File: src/rtl/picoblaze_irq_pkg.sv
// Shared types and constants for the PicoBlaze interrupt controller.
package picoblaze_irq_pkg;

  localparam int ID_W    = 3;
  localparam int MAX_SRC = 8;

  localparam logic [7:0] PORT_STATUS_DEF = 8'h01;
  localparam logic [7:0] PORT_MASK_DEF   = 8'h02;
  localparam logic [7:0] PORT_EOI_DEF    = 8'h04;
  localparam logic [7:0] PORT_OVF_DEF    = 8'h08;

  typedef enum logic [1:0] {
    IDLE    = 2'd0,
    ASSERT  = 2'd1,
    SERVICE = 2'd2
  } irq_state_e;

endpackage

File: src/rtl/picoblaze_irq_prio_sel.sv
// Combinational find-first-set over the request vector, searching upward from
// i_start and wrapping at NUM_SRC.
module picoblaze_irq_prio_sel
  import picoblaze_irq_pkg::*;
#(
  parameter int NUM_SRC = 4
) (
  input  logic [NUM_SRC-1:0] i_req,
  input  logic [ID_W-1:0]    i_start,
  output logic [ID_W-1:0]    o_sel,
  output logic               o_valid
);

  logic [ID_W:0]        w_idx;
  logic [NUM_SRC-1:0]   w_sh;

  // Walk from the farthest candidate back to i_start so the nearest one wins.
  always_comb begin
    o_sel   = '0;
    o_valid = 1'b0;
    w_idx   = '0;
    w_sh    = '0;
    for (int k = NUM_SRC - 1; k >= 0; k--) begin
      w_idx = {1'b0, i_start} + (ID_W + 1)'(k);
      if (w_idx >= (ID_W + 1)'(NUM_SRC))
        w_idx = w_idx - (ID_W + 1)'(NUM_SRC);
      w_sh = i_req >> w_idx;
      if (w_sh[0]) begin
        o_sel   = w_idx[ID_W-1:0];
        o_valid = 1'b1;
      end
    end
  end

endmodule

File: src/rtl/picoblaze_irq_controller.sv
// Multi-source interrupt controller for the PacoBlaze interrupt/ack pair.
// Define PICO_IRQ_ROUND_ROBIN_EN for rotating priority; default is lowest-index-first.
module picoblaze_irq_controller
  import picoblaze_irq_pkg::*;
#(
  parameter int                 NUM_SRC     = 4,
  parameter logic [7:0]         PORT_STATUS = PORT_STATUS_DEF,
  parameter logic [7:0]         PORT_MASK   = PORT_MASK_DEF,
  parameter logic [7:0]         PORT_EOI    = PORT_EOI_DEF,
  parameter logic [7:0]         PORT_OVF    = PORT_OVF_DEF,
  parameter logic [NUM_SRC-1:0] MASK_INIT   = {NUM_SRC{1'b1}}
) (
  input  logic               clk,
  input  logic               reset,
  input  logic [NUM_SRC-1:0] event_in,
  output logic               interrupt,
  input  logic               interrupt_ack,
  input  logic [7:0]         port_id,
  input  logic               write_strobe,
  input  logic               read_strobe,
  input  logic [7:0]         out_port,
  output logic [7:0]         rd_data,
  output logic               irq_active
);

  irq_state_e         r_state;
  logic [NUM_SRC-1:0] r_pending;
  logic [NUM_SRC-1:0] r_ovf;
  logic [NUM_SRC-1:0] r_mask;
  logic [ID_W-1:0]    r_cur_id;

  logic [NUM_SRC-1:0] w_eligible;
  logic [NUM_SRC-1:0] w_clr;
  logic [NUM_SRC-1:0] w_ovf_set;
  logic [NUM_SRC-1:0] w_ovf_w1c;
  logic [ID_W-1:0]    w_start;
  logic [ID_W-1:0]    w_sel;
  logic               w_sel_valid;
  logic               w_ack;
  logic               w_wr_mask;
  logic               w_wr_eoi;
  logic               w_wr_ovf;
  logic [7:0]         w_rd_next;
  logic               w_unused;

  // Reads are side-effect free, so read_strobe carries no function here.
  assign w_unused = ^{read_strobe, out_port};

  assign w_eligible = r_pending & r_mask;
  assign w_ack      = (r_state == ASSERT) && interrupt_ack;
  assign w_clr      = w_ack ? (NUM_SRC'(1) << r_cur_id) : '0;
  assign w_ovf_set  = event_in & r_pending & ~w_clr;
  assign w_wr_mask  = write_strobe && (port_id == PORT_MASK);
  assign w_wr_eoi   = write_strobe && (port_id == PORT_EOI);
  assign w_wr_ovf   = write_strobe && (port_id == PORT_OVF);
  assign w_ovf_w1c  = w_wr_ovf ? out_port[NUM_SRC-1:0] : '0;

`ifdef PICO_IRQ_ROUND_ROBIN_EN
  logic [ID_W-1:0] r_last_id;

  assign w_start = (r_last_id == ID_W'(NUM_SRC - 1)) ? '0 : r_last_id + ID_W'(1);

  always_ff @(posedge clk) begin
    if (reset)
      r_last_id <= ID_W'(NUM_SRC - 1);
    else if (w_ack)
      r_last_id <= r_cur_id;
  end
`else
  assign w_start = '0;
`endif

  picoblaze_irq_prio_sel #(
    .NUM_SRC (NUM_SRC)
  ) u_prio_sel (
    .i_req   (w_eligible),
    .i_start (w_start),
    .o_sel   (w_sel),
    .o_valid (w_sel_valid)
  );

  always_comb begin
    w_rd_next = '0;
    if (port_id == PORT_STATUS)
      w_rd_next = {irq_active, |w_eligible, 3'b000, r_cur_id};
    else if (port_id == PORT_MASK)
      w_rd_next[NUM_SRC-1:0] = r_mask;
    else if (port_id == PORT_OVF)
      w_rd_next[NUM_SRC-1:0] = r_ovf;
  end

  // A new event beats both the ack-clear of pending and the W1C of overflow.
  always_ff @(posedge clk) begin
    if (reset) begin
      r_state    <= IDLE;
      r_pending  <= '0;
      r_ovf      <= '0;
      r_mask     <= MASK_INIT;
      r_cur_id   <= '0;
      interrupt  <= 1'b0;
      irq_active <= 1'b0;
      rd_data    <= '0;
    end else begin
      r_pending <= (r_pending & ~w_clr) | event_in;
      r_ovf     <= (r_ovf & ~w_ovf_w1c) | w_ovf_set;
      rd_data   <= w_rd_next;
      if (w_wr_mask)
        r_mask <= out_port[NUM_SRC-1:0];
      case (r_state)
        IDLE: if (w_sel_valid) begin
          r_state    <= ASSERT;
          r_cur_id   <= w_sel;
          interrupt  <= 1'b1;
          irq_active <= 1'b1;
        end
        ASSERT: if (interrupt_ack) begin
          r_state   <= SERVICE;
          interrupt <= 1'b0;
        end
        SERVICE: if (w_wr_eoi) begin
          r_state    <= IDLE;
          irq_active <= 1'b0;
        end
        default: begin
          r_state    <= IDLE;
          interrupt  <= 1'b0;
          irq_active <= 1'b0;
        end
      endcase
    end
  end

endmodule

File: config.mk
export PLATFORM = ihp-sg13g2
export DESIGN_NAME = picoblaze_irq_controller
export DESIGN_NICKNAME = d
export VERILOG_FILES = /design/src/rtl/picoblaze_irq_pkg.sv /design/src/rtl/picoblaze_irq_prio_sel.sv /design/src/rtl/picoblaze_irq_controller.sv
export SDC_FILE = /design/constraint.sdc
export NUM_CORES = 1
export LEC_CHECK = 0
export BUFFER_PORTS_ARGS = -buffer_cell sg13g2_buf_1
export CAP_MARGIN = 40
export CORE_UTILIZATION = 45
export CTS_CLUSTER_DIAMETER = 80
export DETAILED_ROUTE_END_ITERATION = 8
export PLACE_DENSITY = 0.7
export SLEW_MARGIN = 20
export SYNTH_ARGS = -nofsm -noshare
export SYNTH_HDL_FRONTEND = slang
export SYNTH_SLANG_ARGS = --single-unit
File: constraint.sdc
create_clock -name clk -period 1.2 [get_ports clk]
set_clock_uncertainty 0.2 [all_clocks]
set_input_delay 0.06 -clock clk [delete_from_list [all_inputs] [get_ports clk]]
set_output_delay 0.06 -clock clk [all_outputs]
set_load 0.02 [all_outputs]
File: ihp-sg13g2_excerpts/config.mk
# From ihp-sg13g2/config.mk (excerpt)
# A value set with ?= is a default, which the design's own settings replace.
export DONT_USE_CELLS += \
sg13g2_lgcp_1 \
sg13g2_sighold \
sg13g2_slgcp_1 \
sg13g2_dfrbp_2
export IO_PLACER_V ?= Metal2
export IO_PLACER_H ?= Metal3
export MIN_ROUTING_LAYER    ?= Metal2
export MAX_ROUTING_LAYER    ?= Metal5
File: ihp-sg13g2_excerpts/tech.lef
# From ihp-sg13g2/lef/sg13g2_tech.lef (excerpt)
LAYER Metal1
  TYPE ROUTING ;
  DIRECTION HORIZONTAL ;
  PITCH 0.42 ;
  WIDTH 0.16 ;
END Metal1
LAYER Metal2
  TYPE ROUTING ;
  DIRECTION VERTICAL ;
  PITCH 0.48 ;
  WIDTH 0.20 ;
END Metal2
LAYER Metal3
  TYPE ROUTING ;
  DIRECTION HORIZONTAL ;
  PITCH 0.42 ;
  WIDTH 0.20 ;
END Metal3
LAYER Metal4
  TYPE ROUTING ;
  DIRECTION VERTICAL ;
  PITCH 0.48 ;
  WIDTH 0.20 ;
END Metal4
LAYER Metal5
  TYPE ROUTING ;
  DIRECTION HORIZONTAL ;
  PITCH 0.42 ;
  WIDTH 0.20 ;
END Metal5
# From ihp-sg13g2/lef/sg13g2_stdcell.lef (excerpt)
SITE CoreSite
  CLASS CORE ;
  SIZE 0.48 BY 3.78 ;
END CoreSite
File: ihp-sg13g2_excerpts/setRC.tcl
# From ihp-sg13g2/setRC.tcl (excerpt)
# Resistance in kohm and capacitance in pF, per um of wire. Final timing uses extracted values instead.
set_layer_rc -layer Metal2 -resistance 2.53519E-03 -capacitance 1.69121E-04
set_layer_rc -layer Metal3 -resistance 1.54329E-03 -capacitance 1.82832E-04
set_layer_rc -layer Metal4 -resistance 6.31424E-04 -capacitance 1.66454E-04
set_layer_rc -layer Metal5 -resistance 6.84051E-04 -capacitance 8.57431E-05
set_wire_rc -signal -resistance 2.07259E-03 -capacitance 1.73072E-04
set_wire_rc -clock -resistance 2.48603E-03 -capacitance 1.44812E-04
File: ihp-sg13g2_excerpts/cells.lib
/* Excerpt of the cell library that the flow read, with its values unchanged. Cells: for some kinds
   of gate, the type with the most total area after synthesis of run 1. Some cells of the worst
   setup path after layout of run 1 are included. Some of that path's arcs have their delay table,
   with only the index points near the path's slews and loads. Everything else is left out. */
/* ihp-sg13g2/lib/sg13g2_stdcell_typ_1p20V_25C.lib */
library (sg13g2_stdcell_typ_1p20V_25C) {
  delay_model : table_lookup;
  capacitive_load_unit (1,pf);
  leakage_power_unit : "1pW";
  time_unit : "1ns";
  voltage_unit : "1V";
  nom_temperature : 25;
  nom_voltage : 1.2;
  operating_conditions (sg13g2_stdcell_typ_1p20V_25C) {
    process : 1;
    temperature : 25;
    voltage : 1.2;
  }
  lu_table_template (TIMING_DELAY_7x7ds1) {
    variable_1 : input_net_transition;
    variable_2 : total_output_net_capacitance;
  }
  cell (sg13g2_a21oi_1) {
    area : 9.072;
    cell_leakage_power : 114.477;
    pin (Y) {
      direction : "output";
      function : "!((A1*A2)+B1)";
      max_capacitance : 0.3;
      timing () {
        related_pin : "A1";
        timing_sense : negative_unate;
        timing_type : combinational;
        cell_rise (TIMING_DELAY_7x7ds1) {
          index_1 ("0.0186, 0.0966");
          index_2 ("0.001, 0.0234");
          values ( \
            "0.0469102, 0.178703", \
            "0.0726478, 0.211162" \
          );
        }
      }
    }
    pin (A1) {
      direction : "input";
      capacitance : 0.00301392;
    }
    pin (A2) {
      direction : "input";
      capacitance : 0.00304949;
    }
    pin (B1) {
      direction : "input";
      capacitance : 0.00287829;
    }
  }
  cell (sg13g2_dfrbpq_1) {
    area : 48.9888;
    cell_leakage_power : 510.516;
    pin (Q) {
      direction : "output";
      function : "IQ";
      max_capacitance : 0.3;
    }
    pin (CLK) {
      direction : "input";
      capacitance : 0.00276968;
    }
    pin (D) {
      direction : "input";
      capacitance : 0.00141962;
    }
    pin (RESET_B) {
      direction : "input";
      capacitance : 0.00508666;
    }
    ff (IQ,IQN) {
      clear : "RESET_B'";
      clocked_on : "CLK";
      next_state : "D";
    }
  }
  cell (sg13g2_dlygate4sd3_1) {
    area : 16.3296;
    pin (X) {
      direction : "output";
      function : "A";
      max_capacitance : 0.3;
      timing () {
        related_pin : "A";
        timing_sense : positive_unate;
        timing_type : combinational;
        cell_rise (TIMING_DELAY_7x7ds1) {
          index_1 ("0.0186, 0.0966, 0.174");
          index_2 ("0.001, 0.0234");
          values ( \
            "0.345051, 0.422955", \
            "0.385669, 0.463611", \
            "0.415674, 0.493533" \
          );
        }
      }
    }
    pin (A) {
      direction : "input";
      capacitance : 0.00150175;
    }
  }
  cell (sg13g2_nand2_1) {
    area : 7.2576;
    cell_leakage_power : 81.2456;
    pin (Y) {
      direction : "output";
      function : "!(A*B)";
      max_capacitance : 0.3;
    }
    pin (A) {
      direction : "input";
      capacitance : 0.00288593;
    }
    pin (B) {
      direction : "input";
      capacitance : 0.00297812;
    }
  }
  cell (sg13g2_nand3b_1) {
    area : 12.7008;
    pin (Y) {
      direction : "output";
      function : "!(!A_N*B*C)";
      max_capacitance : 0.3;
      timing () {
        related_pin : "C";
        timing_sense : negative_unate;
        timing_type : combinational;
        cell_fall (TIMING_DELAY_7x7ds1) {
          index_1 ("0.0186, 0.0966, 0.174");
          index_2 ("0.001, 0.0234");
          values ( \
            "0.0602347, 0.196311", \
            "0.0852217, 0.226951", \
            "0.10193, 0.253028" \
          );
        }
      }
    }
    pin (A_N) {
      direction : "input";
      capacitance : 0.00222256;
    }
    pin (B) {
      direction : "input";
      capacitance : 0.00297309;
    }
    pin (C) {
      direction : "input";
      capacitance : 0.00298984;
    }
  }
  cell (sg13g2_nor4_2) {
    area : 21.7728;
    pin (Y) {
      direction : "output";
      function : "!(A+B+C+D)";
      max_capacitance : 0.6;
      timing () {
        related_pin : "A";
        timing_sense : negative_unate;
        timing_type : combinational;
        cell_rise (TIMING_DELAY_7x7ds1) {
          index_1 ("0.0186, 0.0966, 0.174");
          index_2 ("0.001, 0.0468");
          values ( \
            "0.111204, 0.386114", \
            "0.13666, 0.41212", \
            "0.153314, 0.431654" \
          );
        }
      }
    }
    pin (A) {
      direction : "input";
      capacitance : 0.00575888;
    }
    pin (B) {
      direction : "input";
      capacitance : 0.00571716;
    }
    pin (C) {
      direction : "input";
      capacitance : 0.00567206;
    }
    pin (D) {
      direction : "input";
      capacitance : 0.00553397;
    }
  }
  cell (sg13g2_o21ai_1) {
    area : 9.072;
    cell_leakage_power : 126.64;
    pin (Y) {
      direction : "output";
      function : "!((A1+A2)*B1)";
      max_capacitance : 0.3;
    }
    pin (A1) {
      direction : "input";
      capacitance : 0.00337155;
    }
    pin (A2) {
      direction : "input";
      capacitance : 0.0033406;
    }
    pin (B1) {
      direction : "input";
      capacitance : 0.00320963;
    }
  }
}
# Word level (Yosys, flattened, before mapping)
# Cells that the tools add are included.
# totals
ff_bits,27
out_inout_bits,10
wordCells,66
inputBits,25
# op_classes
bitwise_logic,12
n_mux,22
reduce_logical,12
eq_ne,9
n_shift,1
# op_table
cell,count
$and A4 B4 Y4,5
$mux W4,4
$mux W2,7
$reduce_and A3 Y1,3
$eq A8 B1 Y1 const B,1
$eq A8 B2 Y1 const B,1
$eq A8 B3 Y1 const B,1
$eq A8 B4 Y1 const B,1
$not A4 Y4,2
$or A4 B4 Y4,2
$mux W1,7
$pmux W1 S3,2
$pmux W2 S3,1
$logic_and A1 B1 Y1,4
$ne A2 B2 Y1 const B,2
$reduce_or A2 Y1,2
$reduce_or A4 Y1,1
$shl A1 B3 Y4 const A,1
$mux W3,1
$not A1 Y1,3
$eq A2 B1 Y1 const B,1
$eq A2 B2 Y1 const B,1
$logic_not A2 Y1,1
$ne A2 B1 Y1 const B,1
$reduce_and A2 Y1,1

# Depth between registers and ports, before layout
# Gate-level depths: netlist of run 1.
# depth
word_depth,7
ltp_mapped,5
ltp_nobuf,4

# Cells and area by module
# A second synthesis of run 1 with hierarchy kept.
# hier_totals
cells_unflattened,182
hier_area_um2,2617.8
# modules_own_cells
module,seq_area_each_um2,area_each_um2,cells_per_inst,n_inst
picoblaze_irq_controller,1224.7,2271.4,143,1
picoblaze_irq_prio_sel,0.0,346.4,39,1

# Worst setup path before layout of run 1
# Ideal clock, no wire load.
# synth_path
path_kind,input -> register
start,input port_id[6]
end,register rd_data[2]
setup_ns,0.122
required_time_ns,0.878
path_stages,4
arrival_time_ns,0.703
slack_ns,0.175
path_buffers,0
path_cell_list,or4_2 -> nor4_2 -> a22oi_1 -> nor2_1
# synth_via
elab_chain_len,4
elab_cells_between_ends,6
cone_classes,eq/ne (3); mux (3)
# synth_lines
item,line,text
from (decl),picoblaze_irq_controller.sv:18,"input logic [7:0] port_id,"
$eq A8 B4 Y1,picoblaze_irq_controller.sv:88,else if (port_id == PORT_OVF)
$mux W4,picoblaze_irq_controller.sv:88,
$mux W4,picoblaze_irq_controller.sv:86,else if (port_id == PORT_MASK)
$mux W3 *,picoblaze_irq_controller.sv:84,if (port_id == PORT_STATUS)
to (signal assigned),picoblaze_irq_controller.sv:106,rd_data <= w_rd_next;
to (decl),picoblaze_irq_controller.sv:22,"output logic [7:0] rd_data,"
# Every way passes the cells marked *; elsewhere a longest branch is shown, timed or not.
# A chain may end at the register's enable or synchronous reset.

# Final worst setup path of run 1
# layout_path
start,input port_id[6]
end,register rd_data[1]
# The elaborated chain is that of the path after synthesis.

# Use of the excerpt's cells after synthesis of run 1
# synth_cell_usage
lib_cell,count,area_um2
dfrbpq_1,24,1175.7
a21oi_1,11,99.8
nand2_1,13,94.3
o21ai_1,9,81.6
nand3b_1,4,50.8
nor4_2,2,43.5
other types (20),72,678.3
all cells,135,2224.2

# Slew, load and delay along the final worst setup path of run 1
# Loads are pin plus wire capacitance. Wire resistance can move a delay away from a plain table lookup.
# layout_launch
path_kind,input -> register
port_arrival_ns,0.0600
# layout_arcs
lib_cell,arc,edge_in_out,wire_delay_in_ns,in_slew_ns,load_cap_pF,cell_delay_ns
buf_1,A -> X,fall -> fall,0.0000,0.0001,0.0105,0.0680
nor4_2,A -> Y,fall -> rise,0.0001,0.0406,0.0158,0.2075
buf_1,A -> X,rise -> rise,0.0002,0.1868,0.0064,0.1224
dlygate4sd3_1,A -> X,rise -> rise,0.0000,0.0408,0.0042,0.3676
nand3b_1,C -> Y,rise -> fall,0.0000,0.0386,0.0055,0.0940
a21oi_1,A1 -> Y,fall -> rise,0.0001,0.0722,0.0028,0.0754
# layout_path_end
arrival_time_ns,0.9955
required_time_ns,1.0658
slack_ns,0.0702

==> results of run 1 <==
## repair_timing
item	CTS	global route
hold buffers	12	0
resized for setup	0	0
endpoints found under the hold margin	19	0
## critical path, delay by kind of cell
family	cells	cell delay, ns
buffers and inverters	3	0.56
AND/OR/NAND/NOR	2	0.30
AO/OA/AOI/OAI	1	0.08
## area by class of cell
class	instances	area share, %
Sequential cell	24	40.42
Tie cell	26	6.488
Multi-Input combinational cell	96	32.75
Timing Repair Buffer	51	16.53
Clock buffer	5	2.495
Inverter	7	1.310
## where the power goes
| group | internal (mW) | switching [mW] |
|---|---|---|
| sequential | 1.11 | 0.0272 |
| combinational | 0.0822 | 0.0895 |
| clock | 0.153 | 0.159 |
## layer usage
| metal | track usage [%] | vias to the layer above | part of all wire, % |
|---|---|---|---|
| Metal1 | - | 626 | - |
| Metal2 | 15.82 | 475 | 54 |
| Metal3 | 8.580 | 33 | 42 |
| Metal4 | 0 | 0 | 4.3 |
| Metal5 | 0 | - | 0 |
## Yosys cell counts
cell,count
and3_1,1
nor4_1,1
or4_1,2
inv_1,7
or4_2,1
a221oi_1,5
dfrbpq_1,24
nand3_1,4
nand3b_1,4
or2_1,4
and2_1,6
mux2_1,1
nor2_1,8
tiehi,1
nor2b_1,5
a22oi_1,7
nor3_1,6
nand2_1,13
nor4_2,2
a21o_1,1
o21ai_1,9
nand4_1,2
a21oi_1,11
nand2b_1,3
tielo,1
buf_1,6
## worst paths after layout
| path | startpoint | endpoint |
|---|---|---|
| worst max-delay path | port_id[6] | rd_data[1]$_SDFF_PP0_ |
| worst min-delay path | port_id[5] | rd_data[6]$_SDFF_PP0_ |
| worst max register to register | r_state[0]$_SDFFE_PP0P_ | r_ovf[3]$_SDFF_PP0_ |
| worst min register to register | interrupt$_SDFFE_PP0P_ | interrupt$_SDFFE_PP0P_ |
## cell usage in the layout (no fill, tap or decap), types with 7 or more instances in the layout
master	Yosys	layout
buf_1	6	38
o21ai_1	9	9
a21oi_1	11	11
nand2_1	13	13
inv_1	7	7
dlygate4sd3_1	0	12
tiehi	1	24
nor2_1	8	8
a22oi_1	7	7
dfrbpq_1	24	24
## cell families after synthesis
family                 count (synthesis)  synth area share (%)
buffers and inverters                 13                 3.671
AND/OR/NAND/NOR                       62                 26.59
flip-flops                            24                 52.86
AO/OA/AOI/OAI                         33                 15.41
multiplexers                           1                0.8158
other                                  2                0.6526
## sequential cells by signal, summed over array words and instances, names as in the netlist
register and count:
rd_data 6, r_mask 4, r_ovf 4, r_pending 4
r_cur_id 2, r_state 2, interrupt 1, irq_active 1
==> run metrics, run 1 <==
status=finished, final reports clean; ratio of cells with drive above 1 in the final layout=4.306%; cell total after placement=approximately 190; Hold Path Class=in -> reg; PortBufs=27; die area=0.01109 mm^2; Metal3 wire len=approximately 1800 um; Hold Slack=roughly 0.025 ns; CP Capture Type=register; Leak=approximately 130 nW; Seq. cell area=0.001176 mm^2; Layout area overhead=30.75%; total power=~1.6 mW; Yosys reg bits=24; Metal4 wire len=183 um; worst-path cell chain=buf_1 > nor4_2 > buf_1 > dlygate4sd3_1 > nand3b_1 > a21oi_1; Detailed Route WL=approximately 4300 um; Worst EP required=1.07 ns; CP Launch Type=input pin; IO Count=35; post-route cell area=~0.0029 mm^2; cells on worst reg2reg path=5; period utilization=between 90% and 100%; power per cell area=~560 mW/mm^2; first-pass GRT wire length=between 7000 and 8000 um; via count=about 1100; gpl congestion=roughly 0.47; Worst-Margin Slew=~0.26 ns; initial antenna violation count=0; Max-Cap Viols=0; # clock sinks=24; tap cell count=0; critical path arrival=1.00 ns; Antenna Cells=0; Hold Crit Depth=4; Yosys top cell by area=dfrbpq_1; CORE AREA=0.004736 mm^2; Seq/Total Area, Yosys=between 50% and 60%; RSZ-0062 raised after global routing=no; relative slew slack=89.76%; CTS clk-pin slew, worst paths=around 0.040 ns; pins over their fanout limit=0; CTS tree=done; nets@finish=~240; area occupied by multi-input gates=952.6 um^2; gr ovfl total=0; CP dominant cell by count=buf_1; # fillers=about 250; Reg2Reg Setup Slack=approximately 0.12 ns; setup_tns=0 ns; Mapped Cells=135; First-pass DRT Iterations=4; crit-path max cell delay=about 0.37 ns; antenna-violating nets left=0; Detail Placement HPWL=3410 um; Warnings, synthesis=1; placed instance area=~0.0026 mm^2; clock latency on the worst-skew pair=0.19 ns; syn_area_per_cell=between 15 and 20 um^2; CTS root buffer=buf_4; DIE WIDTH=105.3 um; critical path type=in -> reg; Distinct cells, synth=26; Initial DRC Count=63; Final Hold Viols=0; clock tree buffer depth=2; Post-CTS Setup Inserts=0; synthesized area=roughly 0.0022 mm^2; DR DRC count=0; DR vias/cell=about 5.4; Peak Freq=between 800 and 900 MHz; number of global-route vias before repair=between 1000 and 1500; Synth top area share=52.86%; Inserted Clock Buffers=5; site row count=18; largest net degree at the start of global routing=9; post-layout util=approximately three fifths; Routed WL per cell=~21 um; crit-path max FO=3; Peak VDD IR=0.003687 V; starting density of the core=a little under half; H-tree levels=2; min cycle time layout=~1.1 ns; fin cells=roughly 210; Area contributors post-synth=dfrbpq_1 (53%), a21oi_1 (4.5%), nand2_1 (4.2%), o21ai_1 (3.7%), a22oi_1 (3.4%); Metal2 WL=about 2300 um; Vert. Die Dim=around 110 um; Critical-path top delay cell=dlygate4sd3_1; final setup violation count=0; GRT Overall Usage=approximately 5.9%; Slew Limit Fails=0; final worst slack=between 0.07 and 0.08 ns; worst slack, placed=about 0.035 ns
No activity file was read; power rests on OpenSTA's default activity.
==> run 2, diff against run 1 <==
--- a/config.mk
+++ b/config.mk
@@ -5,12 +5,11 @@
 export SDC_FILE = /design/constraint.sdc
 export NUM_CORES = 1
 export LEC_CHECK = 0
-export BUFFER_PORTS_ARGS = -buffer_cell sg13g2_buf_1
 export CAP_MARGIN = 40
 export CORE_UTILIZATION = 45
 export CTS_CLUSTER_DIAMETER = 80
 export DETAILED_ROUTE_END_ITERATION = 8
-export PLACE_DENSITY = 0.7
+export DONT_BUFFER_PORTS = 1
 export SLEW_MARGIN = 20
 export SYNTH_ARGS = -nofsm -noshare
 export SYNTH_HDL_FRONTEND = slang
==> run 2 against run 1 <==
The flow now finishes with violations (hold timing). Utilization down 9.2 points. Maximum frequency down 0.86%. Routed wire length down 12%. Register-to-register slack worse by 0.03 ns. Count of clock-buffer cells in the layout unchanged. First-iteration DRC count down 33%. Global-route usage down 0.60 points. Largest cell class unchanged. Largest power group unchanged.
==> run metrics, run 2 (same netlist as run 1, synthesis figures left out) <==
Detail Placement HPWL=3079 um (-9.7%); ratio of cells with drive above 1 in the final layout=4.938% (+0.63 points); status=finished with violations; Routed WL per cell=23.36 um (+14%); Critical-path top delay cell=dlygate4sd3_1; # clock sinks=24 (unchanged); routing usage on Metal2=14.58% (-1.2 points); PortBufs=0 (-100%); failing checks=hold timing; initial antenna violation count=0 (unchanged); Hold Path Class=in -> reg; first-pass GRT wire length=6177 um (-13%); tap cell count=0 (unchanged); DIE WIDTH=105.3 um (unchanged); critical path arrival=1.02 ns (+0.02 ns); IO Count=35 (unchanged); RSZ-0062 raised after global routing=no; Worst-Margin Slew=0.3104 ns (+0.05371 ns); CP bufs+invs=1 (-2); starting density of the core=46.97% (unchanged); gr ovfl total=0 (unchanged); antenna-violating nets left=0 (unchanged); pins over their fanout limit=0 (unchanged); gpl congestion=0.4699 (unchanged); GR Util Metal4=0% (unchanged); CTS tree=done; DR vias/cell=6.086 (+12%); Hold Buf Count CTS=2 (-10); die area=0.01109 mm^2 (unchanged); most frequent cells in the layout=dfrbpq_1 (24), tiehi (24), nand2_1 (13); Slew Limit Fails=0 (unchanged); Metal3 usage=7.416% (-1.2 points); clock latency on the worst-skew pair=0.19 ns (about the same); min cycle time layout=1.140 ns (+0.009801 ns); Inserted Clock Buffers=5 (unchanged); period utilization=94.96% (+0.82 points); CP Capture Type=register; cells on worst reg2reg path=3 (-2); Hold Slack=-0.2792 ns (-0.3044 ns); First-pass DRT Iterations=4 (unchanged); worst-path cell chain=or4_2 > nor3_1 > or2_1 > dlygate4sd3_1 > nor2_1; Max-Cap Viols=0 (unchanged); Detailed Route WL=3784 um (-12%); Peak VDD IR=0.004751 V (+29%); Post-CTS Setup Inserts=0 (unchanged); relative slew slack=87.62% (-2.1 points); total power=1.557 mW (-3.9%); Most flops, register=rd_data; CORE AREA=0.004736 mm^2 (unchanged); final setup violation count=0 (unchanged); # fillers=279 (+10%); clock tree buffer depth=2 (unchanged); via count=986 (-13%); stages on the worst setup path=5 (-1); GRT Max-Usage Layer=Metal2; Peak Freq=877.5 MHz (-0.86%); number of global-route vias before repair=977 (-18%); Initial DRC Count=42 (-33%); H-tree levels=2 (unchanged); CP Launch Type=input pin; CP top delay family=simple AND/OR/NAND/NOR gates; Hold Crit Depth=1 (-3); Leak=147.6 nW (+16%); site row count=18 (unchanged); DR DRC count=0 (unchanged); Final Hold Viols=24 (+24); Layout area overhead=11.26%; post_cts resized=0 (unchanged); setup_tns=0 ns (unchanged); max FFs per register=6 (unchanged); GRT Overall Usage=5.266% (-0.60 points); critical path type=in -> reg; CTS root buffer=buf_4; crit-path max cell delay=0.37 ns (about the same); CTS clk-pin slew, worst paths=0.04 ns (about the same); Worst EP required=1.08 ns (about the same); largest net degree at the start of global routing=25 (+16); power per cell area=629.1 mW/mm^2 (+13%); Antenna Cells=0 (unchanged); crit-path max FO=5 (+2); Vert. Die Dim=105.3 um (unchanged); nets@finish=189 (-20%)
run 2: stage by stage:
step	util, %	hold slack (ns)	instances	instance area [um^2]	setup WS (ns)
3_3_place_gp	50.04	-0.07430	155	2370	0.07113
3_5_place_dp	50.04	-0.07393	155	2370	0.06810
2_1_floorplan	-	-0.04546	159	2399	0.1750
5_1_grt	52.26	-0.2863	162	2475	0.03793
6_report	52.26	-0.2792	162	2475	0.06044
4_1_cts	52.26	-0.2741	162	2475	0.08121
run 2: routing by layer:
metal / wire, um / share of wire (%) / vias up
Metal3: 1514 / 40 / 22
Metal5: 0 / 0 / -
Metal2: 2213 / 58 / 437
Metal1: - / - / 527
Metal4: 56 / 1.5 / 0
run 2: cell type report:
type | count | area [um^2] | area share, %
clock buffers | 5 | 72.58 | 2.933
inverters | 7 | 38.10 | 1.540
multi-input cells | 96 | 952.6 | 38.49
flip-flops and latches | 24 | 1176 | 47.51
tie cells | 26 | 188.7 | 7.625
repair buffers | 4 | 47.17 | 1.906
run 2: worst register-to-register path, delay by kind of cell, from the launching register on:
family | cells | stage delay, ns
flip-flops | 1 | 0.23
buffers and inverters | 1 | 0.36
multiplexers | 1 | 0.08
AND/OR/NAND/NOR | 1 | 0.11
run 2: final timing paths:
check        slack (ns)                        to                     start
max reg2reg        0.09  r_cur_id[0]$_SDFFE_PP0P_  r_cur_id[0]$_SDFFE_PP0P_
min reg2reg        0.11       r_ovf[0]$_SDFF_PP0_       r_ovf[0]$_SDFF_PP0_
min               -0.28    interrupt$_SDFFE_PP0P_                     reset
max                0.06     rd_data[2]$_SDFF_PP0_                port_id[6]
run 2: power by group:
group	total [mW]	switching [mW]	internal, mW
sequential	1.14	0.0329	1.11
combinational	0.105	0.0547	0.0508
clock	0.309	0.156	0.153
total	1.56	0.244	1.31
==> run 3, diff against run 2 <==
--- a/config.mk
+++ b/config.mk
@@ -10,7 +10,7 @@
 export CTS_CLUSTER_DIAMETER = 80
 export DETAILED_ROUTE_END_ITERATION = 8
 export DONT_BUFFER_PORTS = 1
-export SLEW_MARGIN = 20
+export GPL_TIMING_DRIVEN = 0
 export SYNTH_ARGS = -nofsm -noshare
 export SYNTH_HDL_FRONTEND = slang
 export SYNTH_SLANG_ARGS = --single-unit
==> run 3 against run 2 <==
The run still ends with hold timing unresolved. Worst setup slack got worse by 0.046 ns. Utilization rose by 6.8 points. Combinational power rose by 52%. Design area rose by 13%. Sequential power barely moved. Routed wire length rose by 12%. First-iteration DRC count fell by 4.8%. Die area did not move. Critical path depth rose by 1. Sequential share of layout area fell by 5.5 points. Global-route usage rose by 0.41 points.
==> run metrics, run 3 (same netlist as run 1, synthesis figures left out) <==
nets@finish=213 (+13%); pins over their fanout limit=0 (unchanged); Hold Buf Count CTS=18 (+16); first-pass GRT wire length=6811 um (+10%); Worst-Margin Slew=0.2849 ns (-0.02555 ns); Most flops, register=rd_data; Detail Placement HPWL=3211 um (+4.3%); Slew Limit Fails=0 (unchanged); IO Count=35 (unchanged); final setup violation count=0 (unchanged); cell total after placement=163 (+5.2%); CP Capture Type=register; Worst setup endpoint=r_ovf[2]$_SDFF_PP0_; min cycle time layout=1.185 ns (+0.04575 ns); number of global-route vias before repair=1112 (+14%); worst-path cell chain=nor4_2 > nand3_1 > buf_4 > o21ai_1 > dlygate4sd3_1 > a21oi_1; Reg2Reg Setup Slack=0.08 ns (about the same); critical path type=in -> reg; PortBufs=0 (unchanged); Peak VDD IR=0.002769 V (-42%); Routed WL per cell=22.72 um (-2.8%); Leak=133.9 nW (-9.3%); gr ovfl total=0 (unchanged); clock latency on the worst-skew pair=0.19 ns (about the same); CTS root buffer=buf_4; Layout area overhead=25.69%; critical path arrival=1.06 ns (+0.04 ns); fin cells=186 (+15%); CP Launch Type=input pin; Vert. Die Dim=105.3 um (unchanged); gpl congestion=0.4700 (about the same); site row count=18 (unchanged); ratio of cells with drive above 1 in the final layout=5.914% (+0.98 points); CP bufs+invs=2 (+1); Peak Freq=843.7 MHz (-3.9%); tap cell count=0 (unchanged); Worst EP required=1.07 ns (about the same); antenna-violating nets left=0 (unchanged); most frequent cells in the layout=dfrbpq_1 (24), tiehi (24), dlygate4sd3_1 (17); relative slew slack=88.64% (+1.0 points); Metal2 WL=2501 um (+13%); die area=0.01109 mm^2 (unchanged); CTS tree=done; period utilization=98.78% (+3.8 points); Inserted Clock Buffers=5 (unchanged); Antenna Cells=0 (unchanged); status=finished with violations; Hold Path Class=in -> reg; crit-path max cell delay=0.39 ns (+0.02 ns); # clock sinks=24 (unchanged); worst setup path start=port_id[6]; Metal4 wire len=83 um (+48%); CP top delay family=buffers and inverters; Max-Cap Viols=0 (unchanged); DR vias/cell=5.720 (-6.0%); Critical-path top delay cell=dlygate4sd3_1; max FFs per register=6 (unchanged); DIE WIDTH=105.3 um (unchanged); CORE AREA=0.004736 mm^2 (unchanged); GRT Overall Usage=5.677% (+0.41 points); H-tree levels=2 (unchanged); failing checks=hold timing; cells on worst reg2reg path=6 (+3); post-layout util=59.04% (+6.8 points); Detailed Route WL=4225 um (+12%); clock tree buffer depth=2 (unchanged); Hold Slack=-0.1615 ns (+0.1177 ns); crit-path max FO=4 (-1); worst r2r dst=r_ovf[0]$_SDFF_PP0_; Metal3 wire len=1640 um (+8.3%); Hold Crit Depth=3 (+2); # fillers=261 (-6.5%); DR DRC count=0 (unchanged); starting density of the core=46.97% (unchanged); power per cell area=577.4 mW/mm^2 (-8.2%); initial antenna violation count=0 (unchanged); Crit Reg-Reg Startpoint=r_state[0]$_SDFFE_PP0P_; stages on the worst setup path=6 (+1); Initial DRC Count=40 (-4.8%); First-pass DRT Iterations=4 (unchanged); largest net degree at the start of global routing=9 (-64%); CTS clk-pin slew, worst paths=0.05 ns (about the same); Final Hold Viols=12 (-50%); via count=1064 (+7.9%)
[run 3: cell types whose count changed in the layout (fill, tap and decap cells not counted), sizes merged]
cell and change:
buf +9, dlygate4sd3 +15
[run 3: layout make-up]
class | count | area [um^2] | share of cell area (%)
Inverter | 7 | 38.10 | 1.363
Multi-Input combinational cell | 96 | 952.6 | 34.07
Tie cell | 26 | 188.7 | 6.749
Buffer | 6 | 43.55 | 1.557
Sequential cell | 24 | 1176 | 42.05
Timing Repair Buffer | 22 | 324.8 | 11.62
Clock buffer | 5 | 72.58 | 2.596
[run 3: worst register-to-register path, stage by stage, from the launching register on]
cell      delay [ns]
dfrbpq_1        0.17
buf_1           0.07
buf_2           0.12
nand2_1         0.11
or4_1           0.19
nand3_1         0.07
a21oi_1         0.07
[run 3: repair_timing]
action / 4_1_cts / 5_1_grt
endpoints found under the setup margin: 0 / 13
hold endpoints to repair: 23 / 11
resized for setup: 0 / 2
setup buffers: 0 / 1
[run 3: report_power, final]
group	internal, mW	switching [mW]
clock	0.154	0.163
combinational	0.0824	0.0774
sequential	1.11	0.0296
total	1.34	0.270
[run 3: how the worst min path moves through the flow]
stage                start                      end  slack [ns]
6_report        port_id[5]    rd_data[1]$_SDFF_PP0_       -0.16
5_1_grt         port_id[5]    rd_data[1]$_SDFF_PP0_       -0.15
4_1_cts         port_id[5]    rd_data[1]$_SDFF_PP0_       -0.17
3_5_place_dp   event_in[0]  r_pending[0]$_SDFF_PP0_       -0.04
3_3_place_gp   event_in[0]  r_pending[0]$_SDFF_PP0_       -0.04
2_1_floorplan  event_in[0]  r_pending[0]$_SDFF_PP0_       -0.05
[run 3: through the flow]
stage | setup slack (ns) | total power [mW] | setup TNS (ns) | instance area (um^2)
after global placement | 0.05044 | 1.261 | 0 | 2399
final | 0.01469 | 1.615 | 0 | 2796
after detailed placement | 0.02706 | 1.270 | 0 | 2428
after CTS | 0.01774 | 1.622 | 0 | 2794
after global routing | -0.02417 | 1.677 | -0.04359 | 2796
after floorplan | 0.1750 | 1.239 | 0 | 2399
[run 3: routing by layer]
metal   track usage [%]  vias to the layer above  share of wire, %
Metal1                -                      577                 -
Metal2            14.93                      469                59
Metal3            8.580                       18                39
Metal4                0                        0               2.0
Metal5                0                        -                 0
